## src/rtl/rx_frame_if.sv

```systemverilog
// rx_frame_if: serial line, configuration, consumer handshake and status of rx_frame_module.
`timescale 1ns/1ps
`default_nettype none

interface rx_frame_if;
  logic       rx;
  logic       stop_bit_config;
  logic       rd_en;
  logic [7:0] data_out;
  logic       rx_valid;
  logic       frame_err;
  logic       overrun;
  logic       busy;

  modport master (
    output rx, stop_bit_config, rd_en,
    input  data_out, rx_valid, frame_err, overrun, busy
  );

  modport slave (
    input  rx, stop_bit_config, rd_en,
    output data_out, rx_valid, frame_err, overrun, busy
  );
endinterface

`default_nettype wire

```

## src/rtl/rx_frame_module.sv

```systemverilog
// rx_frame_module: one-bit-per-clock serial frame receiver (start, 8 data LSB first, 1/2 stop).
// Macro RX_FRAME_FIFO_EN selects a 4-entry output FIFO instead of a single holding register.
`timescale 1ns/1ps
`default_nettype none

module rx_frame_module (
  input  wire logic  clk,
  input  wire logic  rst,
  rx_frame_if.slave  bus
);

  typedef enum logic [1:0] {
    IDLE = 2'd0,
    DATA = 2'd1,
    STOP = 2'd2,
    BRK  = 2'd3
  } state_t;

  state_t     state_q, state_d;
  logic       sync1_q, rx_s_q, rx_prev_q;
  logic [7:0] shift_q, shift_d;
  logic [2:0] cnt_q, cnt_d;
  logic       stop2_q, stop2_d;
  logic       ferr_q;
  logic       ovr_q;
  logic       deliver_w;
  logic       ferr_w;

  // rx_prev_q makes the start condition a genuine 1-to-0 edge of the synchronized line
  always_ff @(posedge clk or posedge rst) begin
    if (rst) begin
      sync1_q   <= 1'b1;
      rx_s_q    <= 1'b1;
      rx_prev_q <= 1'b1;
    end else begin
      sync1_q   <= bus.rx;
      rx_s_q    <= sync1_q;
      rx_prev_q <= rx_s_q;
    end
  end

  always_ff @(posedge clk or posedge rst) begin
    if (rst) begin
      state_q <= IDLE;
    end else begin
      state_q <= state_d;
    end
  end

  always_comb begin
    state_d   = state_q;
    shift_d   = shift_q;
    cnt_d     = cnt_q;
    stop2_d   = stop2_q;
    deliver_w = 1'b0;
    ferr_w    = 1'b0;
    case (state_q)
      IDLE: begin
        if (!rx_s_q && rx_prev_q) begin
          state_d = DATA;
          cnt_d   = 3'd0;
          stop2_d = bus.stop_bit_config;
        end
      end
      DATA: begin
        shift_d = {rx_s_q, shift_q[7:1]};
        cnt_d   = cnt_q + 3'd1;
        if (cnt_q == 3'd7) begin
          state_d = STOP;
        end
      end
      STOP: begin
        // cnt_q counts good stop bits already seen; wraps to 0 on entry from DATA
        if (!rx_s_q) begin
          ferr_w  = 1'b1;
          state_d = BRK;
          cnt_d   = 3'd0;
        end else if (stop2_q && (cnt_q == 3'd0)) begin
          cnt_d   = 3'd1;
        end else begin
          deliver_w = 1'b1;
          state_d   = IDLE;
          cnt_d     = 3'd0;
        end
      end
      BRK: begin
        if (rx_s_q) begin
          state_d = IDLE;
        end
      end
      default: begin
        state_d = IDLE;
      end
    endcase
  end

  always_ff @(posedge clk or posedge rst) begin
    if (rst) begin
      shift_q <= 8'd0;
      cnt_q   <= 3'd0;
      stop2_q <= 1'b0;
      ferr_q  <= 1'b0;
    end else begin
      shift_q <= shift_d;
      cnt_q   <= cnt_d;
      stop2_q <= stop2_d;
      ferr_q  <= ferr_w;
    end
  end

`ifdef RX_FRAME_FIFO_EN
  logic [7:0] mem_q [4];
  logic [1:0] wr_ptr_q, rd_ptr_q;
  logic [2:0] count_q;
  logic       pop_w, push_w, full_w;

  assign full_w = (count_q == 3'd4);
  assign pop_w  = bus.rd_en && (count_q != 3'd0);
  assign push_w = deliver_w && (!full_w || pop_w);

  always_ff @(posedge clk or posedge rst) begin
    if (rst) begin
      for (int i = 0; i < 4; i++) begin
        mem_q[i] <= 8'd0;
      end
      wr_ptr_q <= 2'd0;
      rd_ptr_q <= 2'd0;
      count_q  <= 3'd0;
      ovr_q    <= 1'b0;
    end else begin
      ovr_q <= deliver_w && full_w && !pop_w;
      if (push_w) begin
        mem_q[wr_ptr_q] <= shift_q;
        wr_ptr_q        <= wr_ptr_q + 2'd1;
      end
      if (pop_w) begin
        rd_ptr_q <= rd_ptr_q + 2'd1;
      end
      case ({push_w, pop_w})
        2'b10:   count_q <= count_q + 3'd1;
        2'b01:   count_q <= count_q - 3'd1;
        default: count_q <= count_q;
      endcase
    end
  end

  assign bus.data_out = mem_q[rd_ptr_q];
  assign bus.rx_valid = (count_q != 3'd0);
`else
  logic [7:0] data_q;
  logic       valid_q;
  logic       pop_w;

  assign pop_w = bus.rd_en && valid_q;

  // A same-cycle pop frees the register, so the delivery is accepted
  always_ff @(posedge clk or posedge rst) begin
    if (rst) begin
      data_q  <= 8'd0;
      valid_q <= 1'b0;
      ovr_q   <= 1'b0;
    end else begin
      ovr_q <= 1'b0;
      if (deliver_w) begin
        if (!valid_q || pop_w) begin
          data_q  <= shift_q;
          valid_q <= 1'b1;
        end else begin
          ovr_q <= 1'b1;
        end
      end else if (pop_w) begin
        valid_q <= 1'b0;
      end
    end
  end

  assign bus.data_out = data_q;
  assign bus.rx_valid = valid_q;
`endif

  assign bus.frame_err = ferr_q;
  assign bus.overrun   = ovr_q;
  assign bus.busy      = (state_q != IDLE);

endmodule

`default_nettype wire

```

## src/flat_wrapper.sv

```systemverilog
// flat-port wrapper written by rule: the top's interface ports become plain ports
module rx_frame_module_flat 
  (clk, rst, bus_rx, bus_stop_bit_config, bus_rd_en, bus_data_out, bus_rx_valid, bus_frame_err, bus_overrun, bus_busy);
  rx_frame_if bus_i ();
  input  wire logic clk;
  input  wire logic rst;
  input wire logic [$bits(bus_i.rx)-1:0] bus_rx;
  input wire logic [$bits(bus_i.stop_bit_config)-1:0] bus_stop_bit_config;
  input wire logic [$bits(bus_i.rd_en)-1:0] bus_rd_en;
  output wire logic [$bits(bus_i.data_out)-1:0] bus_data_out;
  output wire logic [$bits(bus_i.rx_valid)-1:0] bus_rx_valid;
  output wire logic [$bits(bus_i.frame_err)-1:0] bus_frame_err;
  output wire logic [$bits(bus_i.overrun)-1:0] bus_overrun;
  output wire logic [$bits(bus_i.busy)-1:0] bus_busy;
  assign bus_i.rx = bus_rx;
  assign bus_i.stop_bit_config = bus_stop_bit_config;
  assign bus_i.rd_en = bus_rd_en;
  assign bus_data_out = bus_i.data_out;
  assign bus_rx_valid = bus_i.rx_valid;
  assign bus_frame_err = bus_i.frame_err;
  assign bus_overrun = bus_i.overrun;
  assign bus_busy = bus_i.busy;
  rx_frame_module u_core (.clk(clk), .rst(rst), .bus(bus_i));
endmodule
```

## config.mk

```make
export PLATFORM = asap7
export DESIGN_NAME = rx_frame_module_flat
export DESIGN_NICKNAME = d
export VERILOG_FILES = /design/src/rtl/rx_frame_if.sv /design/src/rtl/rx_frame_module.sv /design/src/flat_wrapper.sv
export SDC_FILE = /design/constraint.sdc
export NUM_CORES = 1
export LEC_CHECK = 0
export BUFFER_PORTS_ARGS = -buffer_cell BUFx4_ASAP7_75t_R
export CORE_ASPECT_RATIO = 1.5
export CORE_MARGIN = 1.5
export CORE_UTILIZATION = 30
export CORNER = TC
export DETAILED_ROUTE_END_ITERATION = 7
export GPL_ROUTABILITY_DRIVEN = 0
export MAX_ROUTING_LAYER = M5
export PLACE_DENSITY = 0.52
export SYNTH_ARGS = -nofsm -noshare
export SYNTH_HDL_FRONTEND = slang
export SYNTH_SLANG_ARGS = --single-unit
export TNS_END_PERCENT = 50
```

## constraint.sdc

```tcl
# times in ps, capacitances in fF
create_clock -name clk -period 470 [get_ports clk]
set_input_delay 94 -clock clk [delete_from_list [all_inputs] [get_ports clk]]
set_output_delay 94 -clock clk [all_outputs]
set_load 10 [all_outputs]
```

; ---- Word level (Yosys, flattened, before mapping)
; Cells that the tools add are included.
[totals]
ff_bits = 28
inputBits = 5
output_inout_bits = 12
wordCells = 57
[classes]
add_sub_neg = 1
n_eq_ne = 9
muxes = 20
n_reduce_logical = 16
[op_table]
columns = cell, count
row1 = 2-to-1 mux 1 bit, 11
row2 = 2-to-1 mux 2 bit, 5
row3 = case mux 3 bit (3 select lines), 1
row4 = case mux 2 bit (4 select lines), 1
row5 = AND reduction 2 bit, 4
row6 = 2-to-1 mux 3 bit, 2
row7 = != test 2 x 1 -> 1 bit (second input constant), 3
row8 = == test 2 bit (second input constant), 2
row9 = AND reduction 4 bit, 1
row10 = nonzero test 2 bit, 2
row11 = adder 3 x 1 -> 3 bit (second input constant), 1
row12 = == test 3 bit (second input constant), 1
row13 = logical AND 1 bit, 3
row14 = logical NOT 3 bit, 1
row15 = != test 3 bit (second input constant), 1
row16 = nonzero test 3 bit, 1
row17 = == test 2 x 1 -> 1 bit (second input constant), 1
row18 = logical NOT 1 bit, 2
row19 = logical NOT 2 bit, 1
row20 = != test 2 bit (second input constant), 1
row21 = logical OR 1 bit, 1

; ---- Depth between registers and ports, before layout
; Gate-level depths: netlist of run 1.
[depth]
ltp_word = 7
mapped_depth = 6

; ---- Worst setup path after synthesis of run 1
; No wires, ideal clock.
[synth_timing]
path_kind = register to output
startpoint = reg u_core.state_q[0]
endpoint = out bus_busy
t_arrival_ps = 136.2
required_time_ps = 376.0
slack_ps = 239.8
stages_incl_launch_ff = 2
cell_sequence = DFFASRHQNx1 > NAND2x1
[synth_between]
elab_chain_len = 1
[synth_rtl]
columns = element, line
row1 = from (decl), rx_frame_module.sv:19  ; state_t state_q, state_d;
row2 = from (signal assigned), rx_frame_module.sv:46  ; state_q <= state_d;
row3 = nonzero test 2 bit, rx_frame_module.sv:183  ; assign bus.busy = (state_q != IDLE);
row4 = to (decl), flat_wrapper.sv:14  ; output wire logic [$bits(bus_i.busy)-1:0] bus_busy;
; Every way passes these cells.

; ---- Final worst setup path of run 1
[layout_timing]
startpoint = reg u_core.state_q[1]
endpoint = out bus_busy
; The elaborated chain is that of the path after synthesis.

==> results of run 1 <==
==> worst paths after layout <==
check	end	cells after the start	startpoint
max reg2reg	u_core.bus.data_out[2]	4	u_core.state_q[1]
max in group asynchronous	u_core.rx_prev_q	2	rst
min in group asynchronous	u_core.state_q[0]	2	rst
min	u_core.sync1_q	1	bus_rx
min reg2reg	u_core.rx_s_q	1	u_core.sync1_q
max	bus_busy	2	u_core.state_q[1]
==> cell usage after synthesis, drive strengths merged (2+ instances only) <==
cell type and instances:
DFFASRHQN 28, NOR2 2, AO21 2, NAND2 6
AND4 9, AND3 11, BUF 6, INV 20
OAI21 2, OR4 2, AOI21 16, OR2 2
OA21 4, OR3 3
==> area by class of cell <==
class                   instances  area, um2  area share (%)
multi-input cells              65       6.71            28.6
clock inverters                 1     0.0729           0.311
inverters                      20      0.904            3.86
clock buffers                   3      0.219           0.934
well taps                      70       2.04            8.72
tie cells                      28       1.22            5.23
flip-flops and latches         28       10.6            45.3
repair buffers                 16       1.63            6.97
==> worst max-delay path, stage by stage, from the launching register on <==
cell,delay (ps)
DFFASRHQNx1_ASAP7_75t_R,122
NAND2x1_ASAP7_75t_R,35
BUFx4_ASAP7_75t_R,43
==> flip-flops by register name, indices dropped and copies added (netlist names) <==
register / flops
u_core.bus.data_out: 8
u_core.shift_q: 8
u_core.cnt_q: 3
u_core.state_q: 2
u_core.bus.frame_err: 1
u_core.bus.overrun: 1
u_core.bus.rx_valid: 1
u_core.rx_prev_q: 1
u_core.rx_s_q: 1
u_core.stop2_q: 1
u_core.sync1_q: 1
==> where the power goes <==
| part | internal (uW) | switching, uW |
|---|---|---|
| clock | 7.60 | 21.3 |
| sequential | 100 | 27.5 |
| combinational | 52.7 | 82.9 |
| total | 160 | 132 |
==> routing by layer <==
metal | global-route usage, % | up-vias
M4 | 1.16 | 8
M1 | - | 456
M6 | - | 0
M5 | 1.33 | 0
M7 | - | -
M2 | 6.45 | 668
M3 | 7.60 | 36
==> cell families (layout without fill, tap and decap cells) <==
logic type	Yosys count	count (layout)
flops	28	28
compound gates	28	28
simple gates	37	37
buf+inv	26	40
other cells	1	28
==> through the flow <==
stage	hold WS [ps]	power (uW)	util, %
floorplan	46.6	244	-
global placement	47.2	265	38.1
detailed placement	47.8	267	38.1
CTS	38.7	294	38.6
global route	36.0	303	38.6
finish	39.5	292	38.6
==> results.md, run 1 <==
* Final critical-path setup slack at 120 ps
* All-Layer GR Usage at 4.47%
* Xor and xnor fraction of the mapped netlist area at 0%
* Routed wl M4 at 20 um
* Num rows at 35
* Unrepaired setup endpoints after global routing: no
* Share of synthesized area occupied by flip-flops and latches at 56.3%
* Gr ovfl total at 0
* Remaining antenna violation count after routing at 0
* Post-synth ARST share at 100%
* F_max at 2.86 GHz
* DIE HEIGHT at 12.7 um
* YS warnings at 1
* Ratio of final minimum period to clock period at 74.4%
* Dominant cell type by area after synthesis: DFFASRHQNx1_ASAP7_75t_R
* Mapped cell area at 18.9 um2
* Data arrival at the endpoint of the critical path at 256 ps
* Vias after detailed routing at 1168
* Class of the tightest hold or removal check: in2reg
* Routed length on M3 at 174 um
* Maximum number of pins on one net before global-route repair at 29
* Static leakage power at 0.0154 uW
* Vias in the first global route at 1117
* Share of final-layout standard cells stronger than drive strength 1 at 18.6%
* Main area contributors after synthesis: DFFASRHQNx1_ASAP7_75t_R 56%, AOI21x1_ASAP7_75t_R 9.9%, AND3x1_ASAP7_75t_R 5.1%
* Max-slew violation total from the final report at 0
* Startpoint-to-endpoint class of the critical path: reg2out
* Average footprint of a synthesized cell at 0.157 um2
* CTS tree: built
* Final count of hold timing violations at 0
* Synth cell types at 24
* Clock skew at 6.39 ps
* Count of state elements after synthesis at 28
* Clock H-tree levels at 1
* Clock period minus worst slack at 350 ps
* Number of standard cells after synthesis at 120
* TritonCTS Buffers at 3
* Per-cell via count in the routed design at 5.06
* Count of antenna diodes in the layout at 0
* Clock Tree Root: BUFx2_ASAP7_75t_R
* Startpoint type of the worst setup path: register
* Maximum vdd drop at 1.83 mV
* Post-route DRC violation count at 0
* Setup slack of the most critical reg-to-reg path at 170 ps
* Die Width at 9.47 um
* Worst Path Max Fanout at 17
* Final design area excluding fillers at 23.4 um2
* Number of fillers in the final layout at 319
* 1st-iter DRT viols at 39
* Area fraction in compound gates after synthesis at 17.2%
* Worst-case clock buffer depth at 2
* Top library cells by usage in the layout, fill and taps aside: 28 x DFFASRHQNx1_ASAP7_75t_R, 28 x TIEHIx1_ASAP7_75t_R, 18 x INVx1_ASAP7_75t_R
* Wire length of the first global-routing pass at 527 um
* Synth top area share at 56.3%
* I/O Pins at 17
* Highest routed metal layer: M5
* Post-Place Cells at 227
* Final Non-Filler Cells at 231
* Relative slew slack at 23.4%
* Setup Fix Bufs, Post-CTS at 0
* M2 Routed Length at 112 um
* Setup tns final at 0 ps
* Setup WS pre-CTS at 180 ps
* Number of setup violations in the final report at 0
* Number of gates resized after CTS at 0
* Routed wire length per instance at 1.38 um
* Number of hold buffers added after CTS at 0
* Overall routed net length at 318 um
* Post-detailed-placement half-perimeter wirelength at 250 um
* Total of buffers placed on input and output ports at 16
* Post-synthesis to final-layout area growth at 24.1%
* Clk Latency, worst-skew pair at 53 ps
* Adder and majority cell fraction of the synthesized area at 0%
* Top_reg_cell synth: DFFASRHQNx1_ASAP7_75t_R
* Worst Tran Pin Value at 245 ps
* Total clock sinks at 28
* Post-place instance area at 23.1 um2
* Post-synthesis simple-gate area fraction at 18.4%
* Power per standard cell area at 12500 mW/mm2
* Max cap viols at 0
* Initial standard-cell utilization of the core at 31.1%
* Status: finished clean
* CTS clk-pin slew, worst paths at 49 ps
* Kind of end point of the critical path: primary output
* Worst path required time at 376 ps
* DRT Pass-1 Iters at 2
* Die Outline Area at 120 um2
* Net count of the finished layout at 167
* Largest family of logic cells by synthesized area: simple AND/OR/NAND/NOR gates
* Core Box Area at 60.7 um2
Note: power is estimated with default switching activity, not from simulation.
==> run 2, diff against run 1 <==
- PLACE_DENSITY: 0.52 -> 0.53
- clock period: 470 -> 290 ps (I/O delays scaled with it)
==> results.md, run 2 (synthesis gave the netlist of run 1 again) <==
* Status: finished clean (unchanged)
* Num rows at 35 (unchanged)
* Cells along the critical path: NAND2x1 > BUFx4 (unchanged)
* Worst setup endpoint: bus_busy (unchanged)
* Max-slew violation total from the final report at 0 (unchanged)
* Vias in the first global route at 1152 (was 1117)
* Clock period minus worst slack at 266 ps
* Total net switching power at 213 uW (was 132 uW)
* Vias after detailed routing at 1161 (was 1168)
* CP Buf/Inv Count at 1 (unchanged)
* Share of power burned in the clock network at 11.2% (was 9.9%)
* DRT Pass-1 Iters at 3 (was 2)
* Maximum vdd drop at 3.86 mV (was 1.83 mV)
* Critical R2R Capture: u_core.bus.data_out[7] (was u_core.bus.data_out[2])
* Share of final-layout standard cells stronger than drive strength 1 at 22.5% (was 18.6%)
* Clock skew at 4.85 ps (was 6.39 ps)
* Max cap viols at 0 (unchanged)
* Data arrival at the endpoint of the critical path at 208 ps (was 256 ps)
* Number of gates resized after CTS at 0 (unchanged)
* Overall routed net length at 310 um (was 318 um)
* Fin Hold WS at 20.4 ps (was 39.5 ps)
* Clock Tree Root: BUFx2_ASAP7_75t_R (unchanged)
* Post-detailed-placement half-perimeter wirelength at 254 um (was 250 um)
* Routed wire length per instance at 1.30 um (was 1.38 um)
* Final count of hold timing violations at 0 (unchanged)
* I/O Pins at 17 (unchanged)
* Crit path from: u_core.state_q[0] (was u_core.state_q[1])
* Ratio of final minimum period to clock period at 91.9%
* Net count of the finished layout at 175 (was 167)
* CTS clk-pin slew, worst paths at 45 ps (was 49 ps)
* Class of the tightest hold or removal check: in2async (was in2reg)
* F_max at 3.75 GHz
* Crit path largest cell delay at 88 ps (was 122 ps)
* Part of the power in combinational logic at 48.3% (was 46.4%)
* Top library cells by usage in the layout, fill and taps aside: 28 x DFFASRHQNx1_ASAP7_75t_R, 28 x TIEHIx1_ASAP7_75t_R, 18 x INVx1_ASAP7_75t_R (unchanged)
* Initial standard-cell utilization of the core at 31.1% (unchanged)
* Gr ovfl total at 0 (unchanged)
* Die Width at 9.47 um (unchanged)
* Wire length of the first global-routing pass at 520 um (was 527 um)
* Count of antenna diodes in the layout at 0 (unchanged)
* Share of power burned in registers at 40.5% (was 43.7%)
* Cell type group with the largest total delay on the critical path: flip-flops (unchanged)
* Area occupied by multi-input gates at 6.71 um2 (unchanged)
* Setup slack of the most critical reg-to-reg path at 30 ps (was 170 ps)
* Worst Path Max Fanout at 6 (was 17)
* 1st-iter DRT viols at 21 (was 39)
* Startpoint type of the worst setup path: register (unchanged)
* TritonCTS Buffers at 3 (unchanged)
* Worst path required time at 232 ps (was 376 ps)
* Crit path max-delay cell type: DFFASRHQNx1_ASAP7_75t_R (unchanged)
* Worst Tran Pin Value at 104 ps (was 245 ps)
* Maximum number of pins on one net before global-route repair at 21 (was 29)
* Core Box Area at 60.7 um2 (unchanged)
* CTS tree: built (unchanged)
* Total clock sinks at 28 (unchanged)
* Stages on worst setup path at 2 (unchanged)
* Net Sw Frac at 43.3% (was 45.1%)
* Unrepaired setup endpoints after global routing: no (unchanged)
* Number of setup violations in the final report at 0 (unchanged)
* Post-route DRC violation count at 0 (unchanged)
* Kind of end point of the critical path: primary output (unchanged)
* Static leakage power at 0.0169 uW (was 0.0154 uW)
* Total area of sequential cells at 10.6 um2 (unchanged)
* Worst-case clock buffer depth at 2 (unchanged)
* Power per standard cell area at 20300 mW/mm2 (was 12500 mW/mm2)
* Clock H-tree levels at 1 (unchanged)
* Internal portion of total power at 279 uW (was 160 uW)
* Post-synthesis to final-layout area growth at 28.6% (was 24.1%)
* Relative slew slack at 67.5% (was 23.4%)
* Per-cell via count in the routed design at 4.86 (was 5.06)
* DIE HEIGHT at 12.7 um (unchanged)
* Setup tns final at 0 ps (unchanged)
* Number of fillers in the final layout at 317 (was 319)
* Total of buffers placed on input and output ports at 16 (unchanged)
* Remaining antenna violation count after routing at 0 (unchanged)
* Clk Latency, worst-skew pair at 51 ps (was 53 ps)
* Startpoint-to-endpoint class of the critical path: reg2out (unchanged)
* Die Outline Area at 120 um2 (unchanged)
* All-Layer GR Usage at 4.37% (was 4.47%)
* Reg2reg start: u_core.cnt_q[1] (was u_core.state_q[1])
* Length in cells of the worst reg-to-reg path at 4 (unchanged)
==> run 2: changes by cell type in the layout (fill, tap and decap cells not counted) <==
cell                delta
BUFx3_ASAP7_75t_R      +6
BUFx6f_ASAP7_75t_R     +1
INVx3_ASAP7_75t_R      -1
BUFx8_ASAP7_75t_R      +1
BUFx2_ASAP7_75t_R      +1
==> run 2: cell type report <==
type                    instances  area share (%)
multi-input cells              65            27.6
clock buffers                   4            1.62
inverters                      20            3.73
well taps                      70            8.41
flip-flops and latches         28            43.7
repair buffers                 24            9.80
tie cells                      28            5.05
==> run 2: metrics by stage <==
stage                     power [uW]  std cells  instance area (um2)  util, %  setup WS [ps]
after floorplan                  396        147                 20.0        -           68.8
final                            492        239                 24.3     40.0           23.5
after global routing             511        239                 24.3     40.0           10.9
after detailed placement         441        232                 23.6     38.9           37.2
after CTS                        494        236                 24.0     39.5           5.62
after global placement           436        232                 23.6     38.9           44.1
==> run 2: worst min path at each step <==
stage	slack, ps	startpoint	cells after the start	end
after floorplan	47	u_core.sync1_q	1	u_core.rx_s_q
after global placement	47	u_core.sync1_q	1	u_core.rx_s_q
after detailed placement	48	u_core.sync1_q	1	u_core.rx_s_q
after CTS	3	bus_rx	1	u_core.sync1_q
after global routing	16	rst	2	u_core.state_q[0]
final	20	rst	2	u_core.state_q[0]
==> run 2: power groups by stage <==
stage | Clock (uW) | Sequential, uW | Combinational [uW]
2_1_floorplan | 0 | 200 | 196
3_3_place_gp | 0 | 204 | 232
3_5_place_dp | 0 | 206 | 235
4_1_cts | 56.7 | 201 | 236
5_1_grt | 60.3 | 203 | 248
6_report | 55.0 | 199 | 238
==> run 2: metal layers <==
layer	vias to the layer above	wire [um]	global-route usage [%]	share of wire, %
M1	472	-	-	-
M2	644	101	6.18	33
M3	36	174	7.45	56
M4	9	22	1.06	7.1
M5	0	11	1.50	3.5
M6	0	0	-	0
M7	-	0	-	0
==> run 2: what timing repair did <==
item / in CTS / in global routing
endpoints found under the setup margin: 0 / 1
endpoints found under the hold margin: 0 / 1
setup buffers: 0 / 2
hold buffers: 0 / 1
==> run 3, diff against run 2 <==
- REMOVE_ABC_BUFFERS: unset -> 1
==> results.md, run 3 (synthesis gave the netlist of run 1 again) <==
* Class of the tightest hold or removal check: in2reg (was in2async)
* Endpoint of the worst hold path: u_core.sync1_q
* Number of gates resized after CTS at 0 (unchanged)
* Vias in the first global route at 1170 (was 1152)
* Count of antenna diodes in the layout at 0 (unchanged)
* Static leakage power at 0.0165 uW (was 0.0169 uW)
* Net count of the finished layout at 173 (was 175)
* Die Outline Area at 120 um2 (unchanged)
* Wire length of the first global-routing pass at 560 um (was 520 um)
* I/O Pins at 17 (unchanged)
* Ratio of final minimum period to clock period at 95.5% (was 91.9%)
* Routed wire length per instance at 1.39 um (was 1.30 um)
* Clock period minus worst slack at 277 ps (was 266 ps)
* Max cap viols at 0 (unchanged)
* Setup tns final at 0 ps (unchanged)
* Status: finished clean (unchanged)
* Post-synthesis to final-layout area growth at 27.4% (was 28.6%)
* Setup Fix Bufs, Post-CTS at 0 (unchanged)
* Clock H-tree levels at 1 (unchanged)
* Maximum vdd drop at 3.47 mV (was 3.86 mV)
* Worst-case clock buffer depth at 2 (unchanged)
* Final count of hold timing violations at 0 (unchanged)
* Startpoint-to-endpoint class of the critical path: reg2out (unchanged)
* Clk Latency, worst-skew pair at 51 ps (about the same)
* F_max at 3.61 GHz (was 3.75 GHz)
* Worst Tran Pin Value at 104 ps (about the same)
* Critical R2R Capture: u_core.bus.data_out[6] (was u_core.bus.data_out[7])
* Num rows at 35 (unchanged)
* Cells along the critical path: BUFx3 > NAND2x1 > BUFx4 (was NAND2x1 > BUFx4)
* Startpoint type of the worst setup path: register (unchanged)
* Length in cells of the worst reg-to-reg path at 4 (unchanged)
* Crit path largest cell delay at 78 ps (was 88 ps)
* Routed length on M3 at 179 um (was 174 um)
* Setup slack of the most critical reg-to-reg path at 28 ps (was 30 ps)
* Initial standard-cell utilization of the core at 31.1% (unchanged)
* Crit path max-delay cell type: DFFASRHQNx1_ASAP7_75t_R (unchanged)
* Remaining antenna violation count after routing at 0 (unchanged)
* Gr ovfl total at 0 (unchanged)
* Clock Tree Root: BUFx2_ASAP7_75t_R (unchanged)
* Die Width at 9.47 um (unchanged)
* Total clock sinks at 28 (unchanged)
* Number of setup violations in the final report at 0 (unchanged)
* TritonCTS Buffers at 3 (unchanged)
* Worst Min Path Start: bus_rx
* Routed wl M4 at 25 um (was 22 um)
* Power per standard cell area at 20300 mW/mm2 (about the same)
* Post-detailed-placement half-perimeter wirelength at 261 um (was 254 um)
* Data arrival at the endpoint of the critical path at 219 ps (was 208 ps)
* Util after Layout at 39.6% (was 40.0%)
* Overall routed net length at 329 um (was 310 um)
* Per-cell via count in the routed design at 4.99 (was 4.86)
* CTS tree: built (unchanged)
* Relative slew slack at 67.4% (was 67.5%)
* Worst Path Max Fanout at 6 (unchanged)
* Clock skew at 5.82 ps (was 4.85 ps)
* M2 Routed Length at 118 um (was 101 um)
* Reg2reg start: u_core.cnt_q[0] (was u_core.cnt_q[1])
* Final critical-path setup slack at 13.1 ps (was 23.5 ps)
* Vias after detailed routing at 1182 (was 1161)
* Hold path cells at 1
* Total of buffers placed on input and output ports at 16 (unchanged)
* DRT Pass-1 Iters at 3 (unchanged)
* Setup WS pre-CTS at 40.0 ps (was 37.2 ps)
* Number of hold buffers added after CTS at 0 (unchanged)
* Share of final-layout standard cells stronger than drive strength 1 at 21.6% (was 22.5%)
* Post-route DRC violation count at 0 (unchanged)
* Tot Pwr at 487 uW (was 492 uW)
* Worst path required time at 232 ps (about the same)
* 1st-iter DRT viols at 26 (was 21)
* Top library cells by usage in the layout, fill and taps aside: 28 x DFFASRHQNx1_ASAP7_75t_R, 28 x TIEHIx1_ASAP7_75t_R, 18 x INVx1_ASAP7_75t_R (unchanged)
* Core Box Area at 60.7 um2 (unchanged)
* Kind of end point of the critical path: primary output (unchanged)
* CP Buf/Inv Count at 2 (was 1)
* CTS clk-pin slew, worst paths at 46 ps (was 45 ps)
* Maximum number of pins on one net before global-route repair at 22 (was 21)
* Unrepaired setup endpoints after global routing: no (unchanged)
* All-Layer GR Usage at 4.71% (was 4.37%)
* Max-slew violation total from the final report at 0 (unchanged)
* Cell type group with the largest total delay on the critical path: flip-flops (unchanged)
* DIE HEIGHT at 12.7 um (unchanged)
[run 3: power breakdown]
part	internal (uW)	total (uW)	switching [uW]
Clock	22.3	54.6	32.2
Combinational	91.0	230	139
Sequential	162	203	40.5
Total	275	487	212
[run 3: worst reg2reg max path, delay by kind of cell, from the launching register on]
kind / cells / stage delay [ps]
flip-flops: 1 / 86
AND/OR/NAND/NOR: 2 / 132
AO/OA/AOI/OAI: 1 / 19
buffers and inverters: 1 / 21
[run 3: layout make-up]
| class | count | area (um2) |
|---|---|---|
| tie cells | 28 | 1.22 |
| flip-flops and latches | 28 | 10.6 |
| multi-input cells | 65 | 6.71 |
| inverters | 20 | 0.904 |
| repair buffers | 22 | 2.16 |
| fillers | 307 | 36.7 |
| clock buffers | 4 | 0.394 |
| well taps | 70 | 2.04 |
[run 3: layer usage]
metal | vias to the layer above | GRT usage (%) | share of wire (%)
M7 | - | - | 0
M6 | 0 | - | 0
M5 | 0 | 1.13 | 1.8
M4 | 7 | 1.37 | 7.6
M3 | 48 | 7.83 | 54
M2 | 659 | 7.16 | 36
M1 | 468 | - | -
[run 3: stage by stage]
step,cells,hold WS [ps],cell area (um2)
3_3_place_gp,232,47.5,23.6
2_1_floorplan,141,46.6,19.4
4_1_cts,236,5.94,24.0
3_5_place_dp,232,47.3,23.6
5_1_grt,237,1.72,24.0
6_report,237,7.52,24.0
[run 3: worst max path at each step]
stage | startpoint | endpoint | slack, ps | depth (start not counted)
2_1_floorplan | u_core.state_q[1] | u_core.stop2_q | 18 | 4
3_3_place_gp | u_core.cnt_q[0] | u_core.bus.data_out[4] | 45 | 4
3_5_place_dp | u_core.cnt_q[0] | u_core.bus.data_out[4] | 40 | 4
4_1_cts | u_core.state_q[1] | bus_busy | 7 | 3
5_1_grt | u_core.state_q[1] | bus_busy | 2 | 3
6_report | u_core.state_q[1] | bus_busy | 13 | 3
